### config.mk
export PLATFORM = asap7
export DESIGN_NAME = uart_tx_fifo
export DESIGN_NICKNAME = d
export VERILOG_FILES = /design/src/rtl/uart_tx_fifo.sv
export SDC_FILE = /design/constraint.sdc
export NUM_CORES = 1
export LEC_CHECK = 0
export BUFFER_PORTS_ARGS = -buffer_cell BUFx4_ASAP7_75t_R
export CAP_MARGIN = 15
export CELL_PAD_IN_SITES_DETAIL_PLACEMENT = 1
export CELL_PAD_IN_SITES_GLOBAL_PLACEMENT = 1
export CORE_UTILIZATION = 50
export CORNER = BC
export CTS_CLUSTER_SIZE = 24
export DETAILED_ROUTE_END_ITERATION = 7
export PLACE_DENSITY = 0.82
export SYNTH_ARGS = -nofsm -noshare
export SYNTH_HDL_FRONTEND = slang
export SYNTH_SLANG_ARGS = --single-unit
### constraint.sdc
# times in ps, capacitances in fF
create_clock -name clk -period 340 [get_ports clk]
set_input_delay 17 -clock clk [delete_from_list [all_inputs] [get_ports clk]]
set_output_delay 17 -clock clk [all_outputs]
set_load 2 [all_outputs]
### src/rtl/uart_tx_fifo.sv
// Buffered 8N1 UART transmitter: a small circular FIFO of bytes from the core,
// drained back-to-back onto a registered tx line.
module uart_tx_fifo #(
   parameter int CLKS_PER_BIT = 434,
   parameter int DEPTH_LOG2   = 2
) (
   input  logic                  clk,
   input  logic                  rst,
   input  logic [7:0]            data_in,
   input  logic                  data_valid,
   output logic                  tx,
   output logic                  busy,
   output logic [DEPTH_LOG2:0]   fifo_count,
   output logic                  overflow
);

   localparam int DEPTH  = 1 << DEPTH_LOG2;
   localparam int BAUD_W = (CLKS_PER_BIT > 1) ? $clog2(CLKS_PER_BIT) : 1;
   localparam int CNT_W  = DEPTH_LOG2 + 1;

   localparam logic [1:0] IDLE  = 2'd0;
   localparam logic [1:0] START = 2'd1;
   localparam logic [1:0] DATA  = 2'd2;
   localparam logic [1:0] STOP  = 2'd3;

   localparam logic [BAUD_W-1:0] BAUD_LAST  = BAUD_W'(CLKS_PER_BIT - 1);
   localparam logic [CNT_W-1:0]  COUNT_FULL = CNT_W'(DEPTH);

   logic [1:0]            state_q, state_d;
   logic [BAUD_W-1:0]     baud_q, baud_d;
   logic [2:0]            bit_q, bit_d;
   logic [7:0]            shift_q, shift_d;
   logic                  tx_q, tx_d;
   logic [DEPTH_LOG2-1:0] rd_ptr_q, rd_ptr_d;
   logic [DEPTH_LOG2-1:0] wr_ptr_q, wr_ptr_d;
   logic [CNT_W-1:0]      count_q, count_d;
   logic                  overflow_q, overflow_d;
   logic [7:0]            mem_q [DEPTH];
   logic [7:0]            mem_d [DEPTH];

   logic pop;
   logic push;
   logic bit_end;
   logic fifo_has_data;

   assign bit_end       = (baud_q == BAUD_LAST);
   assign fifo_has_data = (count_q != '0);

   // Transmit FSM; tx_d is the value the pin will carry after this edge.
   always_comb begin
      state_d = state_q;
      baud_d  = baud_q;
      bit_d   = bit_q;
      shift_d = shift_q;
      tx_d    = tx_q;
      pop     = 1'b0;
      case (state_q)
         IDLE: begin
            tx_d   = 1'b1;
            baud_d = '0;
            if (fifo_has_data) begin
               pop     = 1'b1;
               shift_d = mem_q[rd_ptr_q];
               state_d = START;
               tx_d    = 1'b0;
            end
         end
         START: begin
            if (bit_end) begin
               baud_d  = '0;
               bit_d   = 3'd0;
               state_d = DATA;
               tx_d    = shift_q[0];
            end else begin
               baud_d = baud_q + BAUD_W'(1);
            end
         end
         DATA: begin
            if (bit_end) begin
               baud_d = '0;
               if (bit_q == 3'd7) begin
                  state_d = STOP;
                  tx_d    = 1'b1;
               end else begin
                  bit_d   = bit_q + 3'd1;
                  shift_d = shift_q >> 1;
                  tx_d    = shift_q[1];
               end
            end else begin
               baud_d = baud_q + BAUD_W'(1);
            end
         end
         STOP: begin
            if (bit_end) begin
               baud_d = '0;
               if (fifo_has_data) begin
                  pop     = 1'b1;
                  shift_d = mem_q[rd_ptr_q];
                  state_d = START;
                  tx_d    = 1'b0;
               end else begin
                  state_d = IDLE;
                  tx_d    = 1'b1;
               end
            end else begin
               baud_d = baud_q + BAUD_W'(1);
            end
         end
         default: begin
            state_d = IDLE;
            baud_d  = '0;
            tx_d    = 1'b1;
         end
      endcase
   end

   // A full FIFO still accepts a byte when the FSM frees a slot on the same edge.
   always_comb begin
      mem_d      = mem_q;
      rd_ptr_d   = rd_ptr_q;
      wr_ptr_d   = wr_ptr_q;
      count_d    = count_q;
      push       = data_valid && ((count_q != COUNT_FULL) || pop);
      overflow_d = overflow_q | (data_valid & ~push);
      if (push) begin
         mem_d[wr_ptr_q] = data_in;
         wr_ptr_d        = wr_ptr_q + DEPTH_LOG2'(1);
      end
      if (pop) begin
         rd_ptr_d = rd_ptr_q + DEPTH_LOG2'(1);
      end
      case ({push, pop})
         2'b10:   count_d = count_q + CNT_W'(1);
         2'b01:   count_d = count_q - CNT_W'(1);
         default: count_d = count_q;
      endcase
   end

   always_ff @(posedge clk) begin
      if (rst) begin
         state_q    <= IDLE;
         baud_q     <= '0;
         bit_q      <= '0;
         shift_q    <= '0;
         tx_q       <= 1'b1;
         rd_ptr_q   <= '0;
         wr_ptr_q   <= '0;
         count_q    <= '0;
         overflow_q <= 1'b0;
         mem_q      <= '{default: '0};
      end else begin
         state_q    <= state_d;
         baud_q     <= baud_d;
         bit_q      <= bit_d;
         shift_q    <= shift_d;
         tx_q       <= tx_d;
         rd_ptr_q   <= rd_ptr_d;
         wr_ptr_q   <= wr_ptr_d;
         count_q    <= count_d;
         overflow_q <= overflow_d;
         mem_q      <= mem_d;
      end
   end

   assign tx         = tx_q;
   assign busy       = (state_q != IDLE) || fifo_has_data;
   assign fifo_count = count_q;
   assign overflow   = overflow_q;

endmodule
# After elaboration in Yosys (flattened, before gate mapping)
# Cells that the tools add are included.
# totals
word_cells,90
out_inout_bits,6
reg_bits,63
inputBits,11
# op_classes
addsub,6
bitwise_logic,5
n_eq_ne,14
n_mux,34
n_lt_le_gt_ge,3
reduce_logical,15
# ops
op,count
two-way mux 8 bit,7
bitwise mux 32 bit,1
case mux 8 bit (3 select lines),1
case mux 9 bit (2 select lines),1
binary-select mux 8 bit (select 2 bit),1
demux 8 bit (select 2 bit),1
inequality test 2 bit (second input constant),6
case mux 3 bit (2 select lines),2
two-way mux 2 bit,5
adder 9 x 1 -> 9 bit (second input constant),1
equality test 9 bit (second input constant),1
two-way mux 3 bit,3
two-way mux 9 bit,1
two-way mux 1 bit,8
case mux 2 bit (4 select lines),1
AND reduction 4 bit,2
adder 3 x 1 -> 3 bit (second input constant),2
equality test 2 bit (second input constant),3
>= comparator 3 bit (second input constant),2
NOT 2 -> 3 bit,2
nonzero test 2 bit,3
nonzero test 3 bit,2
AND reduction 5 bit,1
adder 2 x 1 -> 2 bit (second input constant),2
15 further kinds,18

# Logic depth before layout (Yosys ltp)
# Gate-level depths: netlist (run 1).
# logic_depth
word_depth,9
depth_mapped,8
depth_no_buf,6

# Worst setup path before layout (run 1)
# OpenSTA, ideal clock, no wires.
# synth_path
path_type,register to register
startpoint,"register count_q[0], in the netlist fifo_count[0]"
endpoint,register mem_q[4] in the netlist's numbering
t_required_ps,325.4
synth_period_minus_slack_ps,221.5
t_arrival_ps,206.8
path_stages_with_launch,8
path_buffers,1
setup_ps,14.6
path_slack_ps,118.5
path_cell_list,DFFHQNx1 -> AND3x2 -> OR5x1 -> OAI21x1 -> OAI21x1 -> OR3x1 -> BUFx6f -> OAI21x1
# synth_via
elab_chain_len,6
elab_cells_between_ends,7
cone_classes,1 x eq/ne; 3 x mux; 3 x reduce/logical
# synth_rtl
element,line,rtl
start: declaration,36,"logic [CNT_W-1:0] count_q, count_d;"
start signal: assignment,159,count_q <= count_d;
nonzero test 3 bit,47,assign fifo_has_data = (count_q != '0);
two-way mux 1 bit,"61, 96",
two-way mux 1 bit,94,if (bit_end) begin
case mux 1 bit (2 select lines),57,case (state_q)
logical OR 1 bit (*),123,push = data_valid && ((count_q != COUNT_FULL) || pop);
logical AND 1 bit (*),123,
end signal: assignment,161,mem_q <= mem_d;
end: declaration,38,logic [7:0] mem_q [DEPTH];
# Mark *: on every way between the ends. The rest lies on a longest branch, timed or not.
# A chain may end at the register's enable or synchronous reset.

# Worst setup path in the final report (run 1)
# layout_path
startpoint,"register count_q[0], in the netlist fifo_count[0]"
endpoint,register mem_q[2] in the netlist's numbering
# The elaborated chain is that of the path after synthesis.

==> reports/qor.txt, run 1 <==
Top-Level Pins = 17
TritonCTS clock tree = done
FF+latch count, synth = 63
Multi-input combinational cell area = 24.5 sq um
Crit path launch type = flip-flop
Comb power frac = 0.366
Worst R2R Path Depth = 6
CP startpoint = fifo_count[0]$_SDFFE_PP0P_
Final Wtd Congestion = 0.513
Post-Route Skew = 3.72 ps
Global route total overflow = 0
Die ar. = 135 sq um
Setup repair after global routing missed its margin = no
Vias after detailed routing = 3074
First-pass GRT wire length = 1400 um
Max cap viols = 0
Power Density = 20100 nW/um^2
Total track usage = 0.0814
Unique masters post-synth = 30
Sequential fraction of the synthesis area = 0.397
IO Port Bufs = 16
Status = complete, no violations
Worst min path class = in -> reg
Routed WL = 862 um
Die height = 11.6 um
Setup crit end kind = flip-flop
Clock latency on the worst-skew pair = 46 ps
Min-delay src = data_in[6]
Cell internal pwr = 0.687 mW
Starting density of the core = 0.513
Synth-to-Final Area Change = 9.76%
Most used cell, CP = OAI21x1
Site Rows = 35
Cell Area, Placed = 48.3 sq um
Crit-path leading delay family = simple AND/OR/NAND/NOR gates
Slew Limit Fails = 0
TritonCTS Sinks = 63
Nets = 387
Fill cells = 658
Average wire per standard cell = 1.91 um
Critical setup path kind = reg -> reg
CTS buffer count = 9
Mean Syn Cell Area = 0.128 sq um
Vias in the first global route = 3047
Htree depth = 3
Fin crit period = 256 ps
Core Area = 90.3 sq um
Cell count after synthesis = 362
Drt pass-1 iters = 3
Crit-path max FO = 10
Residual DRC = 0
RR Endpoint = mem_q[2]$_SDFFE_PP0P_
Crit path DAT = 290 ps
DR iter-0 viols = 76
DPL Wire Length = 604 um
Crit-path cells = AND3x2, OR5x1, OAI21x1, OAI21x1, OR3x1, OAI21x1
Cell count along the critical path = 6
Required time worst endpoint = 374 ps
Net Sw Power = 0.336 mW
Worst-Margin Slew = 104 ps
Worst path max stage delay = 54 ps
R2r setup slk = 84 ps
Total negative slack = 0 ps
Headroom to the max-slew limit = 0.676
Sequential cell area = 18.4 sq um
Switching Share = 0.329
Final setup vio count = 0
Mapped Nets = 373
Die W = 11.6 um
Post-DRT Antenna Nets = 0
Clock share of power = 0.254
Bufs on Longest Clock Path = 2
Critical-path top delay cell = DFFHQNx1
Final period util = 0.753
RR Startpoint = fifo_count[0]$_SDFFE_PP0P_
CTS root buf = BUFx2
Worst IR Drop VDD = 4870 uV
Buffers & Inverters on Critical Path = 0
CP Capture Point = mem_q[2]$_SDFFE_PP0P_
Total leakage power = 32.2 nW
Final Hold Viols = 0
Synth warn = 1
Design area = 50.8 sq um
Flop pwr share = 0.381
Largest net degree at the start of global routing = 39
Netlist Area Pre-Place = 46.3 sq um
Number of antenna diodes = 0
Fmax = 3910 MHz
Clk slew on worst S/H paths = 25 ps
Share of post-route cells with drive strength above 1 = 0.299
Vias per cell = 6.82
==> layer usage <==
metal,wire length (um),up-vias,part of all wire,GRT usage
M3,441,86,0.51,0.169
M2,358,1695,0.42,0.178
M7,0,-,0,0
M1,-,1268,-,-
M4,37,25,0.043,0.0189
M5,24,0,0.028,0.0291
M6,0,0,0,0
==> worst reg2reg max path, delay by kind of cell (launching register included) <==
family             cells  stage delay [ps]
and+or+nand+nor        3              116
AOI/OAI and AO/OA      3               74
DFF                    1               54
==> how the worst min path moves through the flow <==
stage / endpoint / slack, ps / depth (start not counted)
global route: mem_q[18]$_SDFFE_PP0P_ / 0.3 / 3
detailed placement: tx$_SDFFE_PP1P_ / 36 / 1
global placement: tx$_SDFFE_PP1P_ / 35 / 1
floorplan: mem_q[23]$_SDFFE_PP0P_ / 31 / 2
finish: mem_q[30]$_SDFFE_PP0P_ / 3 / 3
CTS: mem_q[23]$_SDFFE_PP0P_ / 0.05 / 3
==> per-stage QoR <==
stage	worst slack, ps	hold slack, ps	cells	utilization	total power, mW
finish	84.0	2.62	451	0.563	1.02
CTS	84.2	0.0454	447	0.559	1.02
global route	77.1	0.341	451	0.563	1.06
global placement	92.7	35.5	430	0.535	0.769
floorplan	119	30.6	362	-	0.734
detailed placement	90.1	35.7	430	0.535	0.774
==> state kept, by name (all words and copies together), names as in the netlist <==
signal / cells
wr_ptr_q: 2
shift_q: 8
state_q: 2
baud_q: 9
rd_ptr_q: 2
fifo_count: 3
bit_q: 3
tx: 1
overflow: 1
mem_q: 32
==> area by class of cell <==
class	instances	area share
Clock buffer	14	0.0393
Sequential cell	63	0.361
Clock inverter	2	0.00287
Timing Repair Buffer	23	0.0427
Tap cell	70	0.0402
Multi-Input combinational cell	242	0.482
Inverter	37	0.0318
==> repair_timing <==
item,4_1_cts,5_1_grt
hold buffers,1,4
resized for setup,0,0
hold endpoints to repair,1,8
setup buffers,0,0
==> layout by cell type, fill, tap and decap left out, types with 2 or more instances in the layout <==
cell type | netlist | final
AND2x2 | 13 | 13
AND3x1 | 15 | 15
AND3x2 | 2 | 2
AO21x1 | 3 | 3
AOI21x1 | 3 | 3
BUFx2 | 14 | 14
BUFx24 | 0 | 2
BUFx3 | 1 | 2
BUFx4 | 0 | 16
BUFx4f | 0 | 2
DFFHQNx1 | 63 | 63
INVx1 | 37 | 37
INVx3 | 0 | 2
NAND2x1 | 35 | 35
NOR2x1 | 13 | 13
OA211x2 | 27 | 27
OA21x2 | 15 | 15
OAI21x1 | 39 | 39
OR2x2 | 5 | 5
OR3x1 | 52 | 52
OR3x2 | 2 | 2
XNOR2x2 | 5 | 5
XOR2x2 | 3 | 3
==> cell families (layout without fill, tap and decap cells) <==
group                     after synthesis  in the layout  share of synthesized area
AOI/OAI and AO/OA                      93             93                      0.230
xor gates and xnor gates                8              8                     0.0277
buffers and inverters                  57             76                     0.0746
DFF                                    63             63                      0.397
and+or+nand+nor                       141            141                      0.271
==> power groups by stage <==
stage	Combinational, mW	Clock [mW]	Sequential [mW]
2_1_floorplan	0.345	0	0.389
3_3_place_gp	0.369	0	0.400
3_5_place_dp	0.373	0	0.401
4_1_cts	0.374	0.261	0.389
5_1_grt	0.391	0.271	0.393
6_report	0.374	0.260	0.389
==> cell usage after synthesis <==
cell type	n	area share
XOR2x2	3	0.010
BUFx2	14	0.022
AOI21x1	3	0.0076
NOR3x1	1	0.0035
AND3x1	15	0.028
AND2x2	13	0.025
AO21x1	3	0.0057
OR4x2	1	0.0025
OA21x2	15	0.033
NOR2x1	13	0.025
AO32x2	1	0.0028
OR2x2	5	0.0094
XNOR2x2	5	0.017
AO221x1	1	0.0031
BUFx6f	5	0.016
OAI21x1	39	0.098
AO22x1	1	0.0028
OA22x2	1	0.0031
OA211x2	27	0.068
OR3x1	52	0.098
OR3x2	2	0.0044
AND3x2	2	0.0044
OR4x1	1	0.0022
INVx1	37	0.035
BUFx3	1	0.0019
OR5x1	1	0.0025
OAI22x1	1	0.0031
NAND2x1	35	0.066
DFFHQNx1	63	0.40
AO32x1	1	0.0025
(Power assumes the default switching activity.)
==> inputs of run 2 (changes only) <==
--- a/config.mk
+++ b/config.mk
@@ -5,15 +5,16 @@
 export SDC_FILE = /design/constraint.sdc
 export NUM_CORES = 1
 export LEC_CHECK = 0
+export ABC_AREA = 1
 export BUFFER_PORTS_ARGS = -buffer_cell BUFx4_ASAP7_75t_R
 export CAP_MARGIN = 15
 export CELL_PAD_IN_SITES_DETAIL_PLACEMENT = 1
 export CELL_PAD_IN_SITES_GLOBAL_PLACEMENT = 1
-export CORE_UTILIZATION = 50
+export CORE_UTILIZATION = 45
 export CORNER = BC
 export CTS_CLUSTER_SIZE = 24
 export DETAILED_ROUTE_END_ITERATION = 7
-export PLACE_DENSITY = 0.82
+export PLACE_DENSITY = 0.77
 export SYNTH_ARGS = -nofsm -noshare
 export SYNTH_HDL_FRONTEND = slang
 export SYNTH_SLANG_ARGS = --single-unit
==> constraint.sdc (replaced) <==
# times in ps, capacitances in fF
create_clock -name clk -period 220 [get_ports clk]
set_input_delay 11 -clock clk [delete_from_list [all_inputs] [get_ports clk]]
set_output_delay 11 -clock clk [all_outputs]
set_load 2 [all_outputs]
==> reports/qor.txt, run 2 <==
Synth top area cells = DFFHQNx1 (39%), AOI21x1 (15%), OAI21x1 (11%) (was DFFHQNx1 (40%), OAI21x1 (9.8%), OR3x1 (9.8%))
Site Rows = 37 (was 35)
CTS buffer count = 9 (unchanged)
Global route total overflow = 0 (unchanged)
Hold_ws = 8.14 ps (was 2.62 ps)
IO Port Bufs = 16 (unchanged)
Synth Flop Type = DFFHQNx1 (unchanged)
Fmax = 4540 MHz (was 3910 MHz)
Final setup vio count = 1 (was 0)
Die ar. = 151 sq um (was 135 sq um)
Share of post-route cells with drive strength above 1 = 0.334 (was 0.299)
Core Area = 102 sq um (was 90.3 sq um)
Largest Register = mem_q (unchanged)
Residual DRC = 0 (unchanged)
Commonest non-fill, non-tap cell in the layout = DFFHQNx1 (unchanged)
Power Density = 31400 nW/um^2 (was 20100 nW/um^2)
TritonCTS clock tree = done (unchanged)
Most instantiated library cell after synthesis = DFFHQNx1 (unchanged)
DR iter-0 viols = 44 (was 76)
TritonCTS Sinks = 63 (unchanged)
Crit path DAT = 257 ps (was 290 ps)
Clock latency on the worst-skew pair = 46 ps (about the same)
Cell Area, Placed = 51.2 sq um (was 48.3 sq um)
Total track usage = 0.0769 (was 0.0814)
Top-Level Pins = 17 (unchanged)
Final Hold Viols = 0 (unchanged)
Crit path launch type = flip-flop (unchanged)
Average wire per standard cell = 1.85 um (was 1.91 um)
Worst min path class = in -> reg (unchanged)
Design area = 56.7 sq um (was 50.8 sq um)
Sequential fraction of the synthesis area = 0.387 (was 0.397)
DPL Wire Length = 622 um (was 604 um)
Netlist Area Pre-Place = 47.5 sq um (was 46.3 sq um)
Yosys top cell area share = 0.387 (was 0.397)
Share of synthesized registers carrying an async set or reset = 0 (unchanged)
Max cap viols = 0 (unchanged)
Crit-path max FO = 7 (was 10)
Slew Limit Fails = 0 (unchanged)
Clk slew on worst S/H paths = 23 ps (was 25 ps)
Die height = 12.3 um (was 11.6 um)
Routed M2 length = 372 um (was 358 um)
Cell count after synthesis = 355 (was 362)
Worst IR Drop VDD = 12200 uV (was 4870 uV)
Synth warn = 1 (unchanged)
Final Wtd Congestion = 0.518 (was 0.513)
Vias in the first global route = 3148 (was 3047)
FF+latch count, synth = 63 (unchanged)
Headroom to the max-slew limit = 0.697 (was 0.676)
Vias per cell = 6.37 (was 6.82)
Fin crit period = 220 ps (was 256 ps)
Starting density of the core = 0.466 (was 0.513)
Post-DRT Antenna Nets = 0 (unchanged)
Final worst slack = -0.0477 ps (was 84.0 ps)
Htree depth = 3 (unchanged)
Failing checks = negative setup slack
Bufs on Longest Clock Path = 2 (unchanged)
Synth top cells by count = DFFHQNx1 (63), AOI21x1 (61), OAI21x1 (45) (was DFFHQNx1 (63), OR3x1 (52), OAI21x1 (39))
Vias after detailed routing = 3235 (was 3074)
Setup repair after global routing missed its margin = yes (was no)
Unique masters post-synth = 25 (was 30)
Critical setup path kind = reg -> reg (unchanged)
Routed wl M3 = 509 um (was 441 um)
Die W = 12.3 um (was 11.6 um)
Max reg flops = 32 (unchanged)
Required time worst endpoint = 257 ps (was 374 ps)
Post-Route Skew = 3.78 ps (was 3.72 ps)
Setup crit end kind = flip-flop (unchanged)
Nets = 440 (was 387)
Regs by FF count = mem_q: 32 flops, baud_q: 9 flops, shift_q: 8 flops (unchanged)
CTS root buf = BUFx2 (unchanged)
Drt pass-1 iters = 4 (was 3)
Power, Total = 1.78 mW (was 1.02 mW)
Largest net degree at the start of global routing = 34 (was 39)
Worst-Margin Slew = 96.9 ps (was 104 ps)
Number of antenna diodes = 0 (unchanged)
WL M4 = 38 um (was 37 um)
Total leakage power = 34.0 nW (was 32.2 nW)
First-pass GRT wire length = 1480 um (was 1400 um)
Largest area contributor in the netlist = DFFHQNx1 (unchanged)
Mapped Nets = 366 (was 373)
Mean Syn Cell Area = 0.134 sq um (was 0.128 sq um)
Status = finished, violations left (was complete, no violations)
Routed WL = 939 um (was 862 um)
Commonest cells after routing, fill and taps aside = DFFHQNx1 (62), AOI21x1 (61), OAI21x1 (45) (was DFFHQNx1 (63), OR3x1 (52), OAI21x1 (39))
Final period util = 1.00 (was 0.753)
Synth-to-Final Area Change = 19.4% (was 9.76%)
run 2: cell types whose count changed after synthesis, moves of 5 or more:
cell / previous run / this run
AO21x1: 3 / 37
AOI21x1: 3 / 61
BUFx2: 14 / 9
NAND2x1: 35 / 12
NAND2x2: 0 / 8
NOR2x1: 13 / 23
OA211x2: 27 / 3
OAI21x1: 39 / 45
OR2x2: 5 / 0
OR3x1: 52 / 0
XNOR2x2: 5 / 0
run 2: what timing repair did:
item                                    4_1_cts  5_1_grt
hold buffers                                 23        0
endpoints found under the hold margin        47        0
endpoints found under the setup margin       20       24
setup buffers                                 4       17
gates resized for setup                       0        2
pin swaps                                     2        5
cloned                                        0        2
run 2: worst paths after layout:
check	slack (ps)	cells after the start	to	start
max reg2reg	-0.05	11	mem_q[15]$_SDFFE_PP0P_	fifo_count[1]$_SDFFE_PP0P_
max	-0.05	11	mem_q[15]$_SDFFE_PP0P_	fifo_count[1]$_SDFFE_PP0P_
min reg2reg	36	1	mem_q[2]$_SDFFE_PP0P_	mem_q[2]$_SDFFE_PP0P_
min	8	4	wr_ptr_q[0]$_SDFFE_PP0P_	rst
run 2: cell families (layout without fill, tap and decap cells):
kind of cell    count (synthesis)  in the layout  share of synthesized area
compound gates                162            162                      0.373
simple gates                   74             74                      0.161
flops                          63             63                      0.387
buf+inv                        54            133                     0.0724
xor+xnor                        2              2                    0.00675
run 2: critical path, cell delays in order, from the launching register on:
cell and delay, ps:
DFFHQNx1 44, AND3x4 24, INVx3 7, AND2x2 17, AOI21x1 13, AOI21x1 19
BUFx3 20, NAND2x2 10, BUFx6f 17, BUFx6f 14, OAI21x1 8, AOI21x1 12
run 2: where the power goes:
group	internal (mW)	switching, mW	leakage (nW)	total (mW)
clock	0.124	0.153	0.924	0.277
combinational	0.412	0.481	22.8	0.892
sequential	0.558	0.0525	10.3	0.610
run 2: metrics by stage:
step	TNS, ps	util	setup slack (ps)	cells
after floorplan	-253	-	-19.5	355
after global placement	-1.38	0.503	-0.470	446
after detailed placement	-20.3	0.503	-4.17	446
after CTS	0	0.537	0.228	489
after global routing	-13.8	0.556	-5.86	508
final	-0.0477	0.556	-0.0477	508
run 2: per-layer routing:
layer,GRT usage,up-vias,share of wire
M7,0,-,0
M6,0,0,0.0011
M1,-,1346,-
M5,0.0223,3,0.020
M2,0.166,1790,0.40
M3,0.162,76,0.54
M4,0.0231,20,0.040
run 2: layout make-up:
cell class,instances,area [sq um]
sequential,63,18.4
inverter,38,1.78
timing repair buffer,79,7.26
tap,74,2.16
fill,744,45.3
clock buffer,16,1.37
multi-input combinational,238,25.7
==> inputs of run 3 (changes only) <==
==> config.mk (replaced) <==
export PLATFORM = asap7
export DESIGN_NAME = uart_tx_fifo
export DESIGN_NICKNAME = d
export VERILOG_FILES = /design/src/rtl/uart_tx_fifo.sv
export SDC_FILE = /design/constraint.sdc
export NUM_CORES = 1
export LEC_CHECK = 0
export BUFFER_PORTS_ARGS = -buffer_cell BUFx4_ASAP7_75t_R
export CAP_MARGIN = 15
export CELL_PAD_IN_SITES_DETAIL_PLACEMENT = 1
export CELL_PAD_IN_SITES_GLOBAL_PLACEMENT = 1
export CORE_UTILIZATION = 44
export CORNER = BC
export CTS_CLUSTER_SIZE = 24
export DETAILED_ROUTE_END_ITERATION = 7
export PLACE_DENSITY = 0.76
export SYNTH_ARGS = -nofsm -noshare
export SYNTH_HDL_FRONTEND = slang
export SYNTH_SLANG_ARGS = --single-unit
==> reports/qor.txt, run 3 (synthesis gave the netlist of run 1 again) <==
Vias in the first global route = 3175 (was 3148)
Final Hold Viols = 0 (unchanged)
R2r setup slk = 7 ps (was -0.05 ps)
Regs by FF count = mem_q: 32 flops, baud_q: 9 flops, shift_q: 8 flops (unchanged)
Commonest cells after routing, fill and taps aside = DFFHQNx1 (62), OR3x1 (52), OAI21x1 (39) (was DFFHQNx1 (62), AOI21x1 (61), OAI21x1 (45))
Headroom to the max-slew limit = 0.613 (was 0.697)
Final period util = 0.967 (was 1.00)
Htree depth = 3 (unchanged)
First-pass GRT wire length = 1500 um (was 1480 um)
Cell Area, Placed = 50.3 sq um (was 51.2 sq um)
IO Port Bufs = 16 (unchanged)
Largest net degree at the start of global routing = 38 (was 34)
Clock share of power = 0.212 (was 0.156)
Crit path DAT = 248 ps (was 257 ps)
Power Density = 29400 nW/um^2 (was 31400 nW/um^2)
Final Wtd Congestion = 0.505 (was 0.518)
Residual DRC = 0 (unchanged)
Critical-path top delay cell = DFFHQNx1 (unchanged)
Die height = 12.3 um (about the same)
Total track usage = 0.0790 (was 0.0769)
Post-DRT Antenna Nets = 0 (unchanged)
Worst IR Drop VDD = 8000 uV (was 12200 uV)
Hold-critical path depth = 4 (unchanged)
Max cap viols = 0 (unchanged)
Number of antenna diodes = 0 (unchanged)
Core Area = 102 sq um (unchanged)
DPL Wire Length = 616 um (was 622 um)
Die ar. = 150 sq um (was 151 sq um)
Setup crit end kind = flip-flop (unchanged)
Average wire per standard cell = 1.87 um (was 1.85 um)
Final setup vio count = 0 (was 1)
Crit-path max FO = 8 (was 7)
TritonCTS Sinks = 63 (unchanged)
Clock latency on the worst-skew pair = 46 ps (about the same)
Vias after detailed routing = 3170 (was 3235)
Most used cell, CP = OAI21x1 (was AOI21x1)
Min-delay src = data_valid (was rst)
Commonest non-fill, non-tap cell in the layout = DFFHQNx1 (unchanged)
Status = complete, no violations (was finished, violations left)
Slew Limit Fails = 0 (unchanged)
Total negative slack = 0 ps (was -0.0477 ps)
Critical setup path kind = reg -> reg (unchanged)
Clk slew on worst S/H paths = 23 ps (about the same)
Starting density of the core = 0.454 (was 0.466)
Design area = 52.8 sq um (was 56.7 sq um)
Routed WL = 900 um (was 939 um)
Fin crit period = 213 ps (was 220 ps)
Crit-path cells = OR2x2, OR4x2, OAI21x1, OAI21x1, OR3x1, BUFx3, OAI21x1 (was AND3x4, INVx3, AND2x2, AOI21x1, AOI21x1, BUFx3, NAND2x2, BUFx6f, BUFx6f, OAI21x1, AOI21x1)
Nets = 413 (was 440)
Worst min path class = in -> reg (unchanged)
Cell internal pwr = 1.04 mW (was 1.09 mW)
Required time worst endpoint = 255 ps (was 257 ps)
Comb power frac = 0.411 (was 0.501)
Drt pass-1 iters = 4 (unchanged)
TritonCTS clock tree = done (unchanged)
RR Endpoint = mem_q[27]$_SDFFE_PP0P_ (was mem_q[15]$_SDFFE_PP0P_)
Share of post-route cells with drive strength above 1 = 0.346 (was 0.334)
Global route total overflow = 0 (unchanged)
Site Rows = 37 (unchanged)
Total leakage power = 34.8 nW (was 34.0 nW)
CTS root buf = BUFx2 (unchanged)
Worst-Margin Slew = 124 ps (was 96.9 ps)
Synth-to-Final Area Change = 14.0% (was 19.4%)
Switching Share = 0.334 (was 0.386)
DR iter-0 viols = 133 (was 44)
Worst path max stage delay = 43 ps (was 44 ps)
Bufs on Longest Clock Path = 2 (unchanged)
Flop pwr share = 0.377 (was 0.343)
Fill cells = 729 (was 744)
Hold Path End = overflow$_SDFF_PP0_ (was wr_ptr_q[0]$_SDFFE_PP0P_)
Post-Route Skew = 2.96 ps (was 3.78 ps)
Fmax = 4700 MHz (was 4540 MHz)
Max reg flops = 32 (unchanged)
Net Sw Power = 0.519 mW (was 0.686 mW)
Largest Register = mem_q (unchanged)
CTS buffer count = 9 (unchanged)
Vias per cell = 6.59 (was 6.37)
Top-Level Pins = 17 (unchanged)
Worst R2R Path Depth = 7 (was 11)
Power, Total = 1.55 mW (was 1.78 mW)
RR Startpoint = baud_q[5]$_SDFF_PP0_ (was fifo_count[1]$_SDFFE_PP0P_)
Crit path launch type = flip-flop (unchanged)
Die W = 12.3 um (about the same)
[run 3: cell types whose count changed in the layout (fill, tap and decap cells not counted), sizes merged, moves of 5 or more]
cell   change
BUF       -31
XNOR2      +5
AO21      -34
NOR2      -12
OR2        +5
AOI21     -58
NAND2     +15
OA211     +24
OAI21      -6
OR3       +54
[run 3: final cells by class]
cell class	instances	area [sq um]	area share
Inverter	37	1.62	0.0307
Clock buffer	15	1.62	0.0307
Sequential cell	63	18.4	0.348
Multi-Input combinational cell	242	24.5	0.464
Timing Repair Buffer	49	4.46	0.0845
Tap cell	74	2.16	0.0409
Clock inverter	1	0.0729	0.00138
[run 3: power groups by stage]
stage	Clock [mW]	Combinational (mW)	Sequential, mW
finish	0.329	0.638	0.587
floorplan	0	0.533	0.603
global route	0.348	0.673	0.591
global placement	0	0.631	0.605
detailed placement	0	0.637	0.606
CTS	0.333	0.643	0.587
[run 3: what timing repair did]
| item | CTS | global route |
|---|---|---|
| setup endpoints to repair | 0 | 27 |
| setup buffers | 0 | 2 |
| endpoints found under the hold margin | 32 | 0 |
| resized for setup | 0 | 0 |
| hold buffers | 8 | 0 |
[run 3: worst max-delay path: cells and delay by family, from the launching register on]
family / cells / cell delay [ps]
buf+inv: 1 / 21
flops: 1 / 43
simple gates: 3 / 84
compound gates: 3 / 49
[run 3: how the worst max path moves through the flow]
stage	start	endpoint	slack (ps)	cells past startpoint
after floorplan	fifo_count[0]$_SDFFE_PP0P_	mem_q[4]$_SDFFE_PP0P_	-0.5	7
after global placement	baud_q[4]$_SDFF_PP0_	bit_q[1]$_SDFFE_PP0P_	13	6
after detailed placement	baud_q[4]$_SDFF_PP0_	baud_q[8]$_SDFF_PP0_	8	7
after CTS	baud_q[4]$_SDFF_PP0_	mem_q[27]$_SDFFE_PP0P_	4	7
after global routing	baud_q[5]$_SDFF_PP0_	mem_q[27]$_SDFFE_PP0P_	-1	7
final	baud_q[5]$_SDFF_PP0_	mem_q[27]$_SDFFE_PP0P_	7	7
[run 3: routing by layer]
metal | vias to the layer above | GRT usage | wire, um
M1 | 1320 | - | -
M2 | 1724 | 0.174 | 363
M3 | 101 | 0.163 | 462
M4 | 23 | 0.0206 | 47
M5 | 2 | 0.0254 | 24
M6 | 0 | 0 | 2
M7 | - | 0 | 0
[run 3: stage by stage]
step                utilization  hold slack, ps  instances  worst slack, ps
global route              0.518           0.161        481            -1.29
detailed placement        0.494            35.5        455             8.15
finish                    0.518           0.772        481             7.25
global placement          0.494            35.7        455             12.5
CTS                       0.516           0.229        479             3.70
floorplan                     -            24.6        362           -0.511
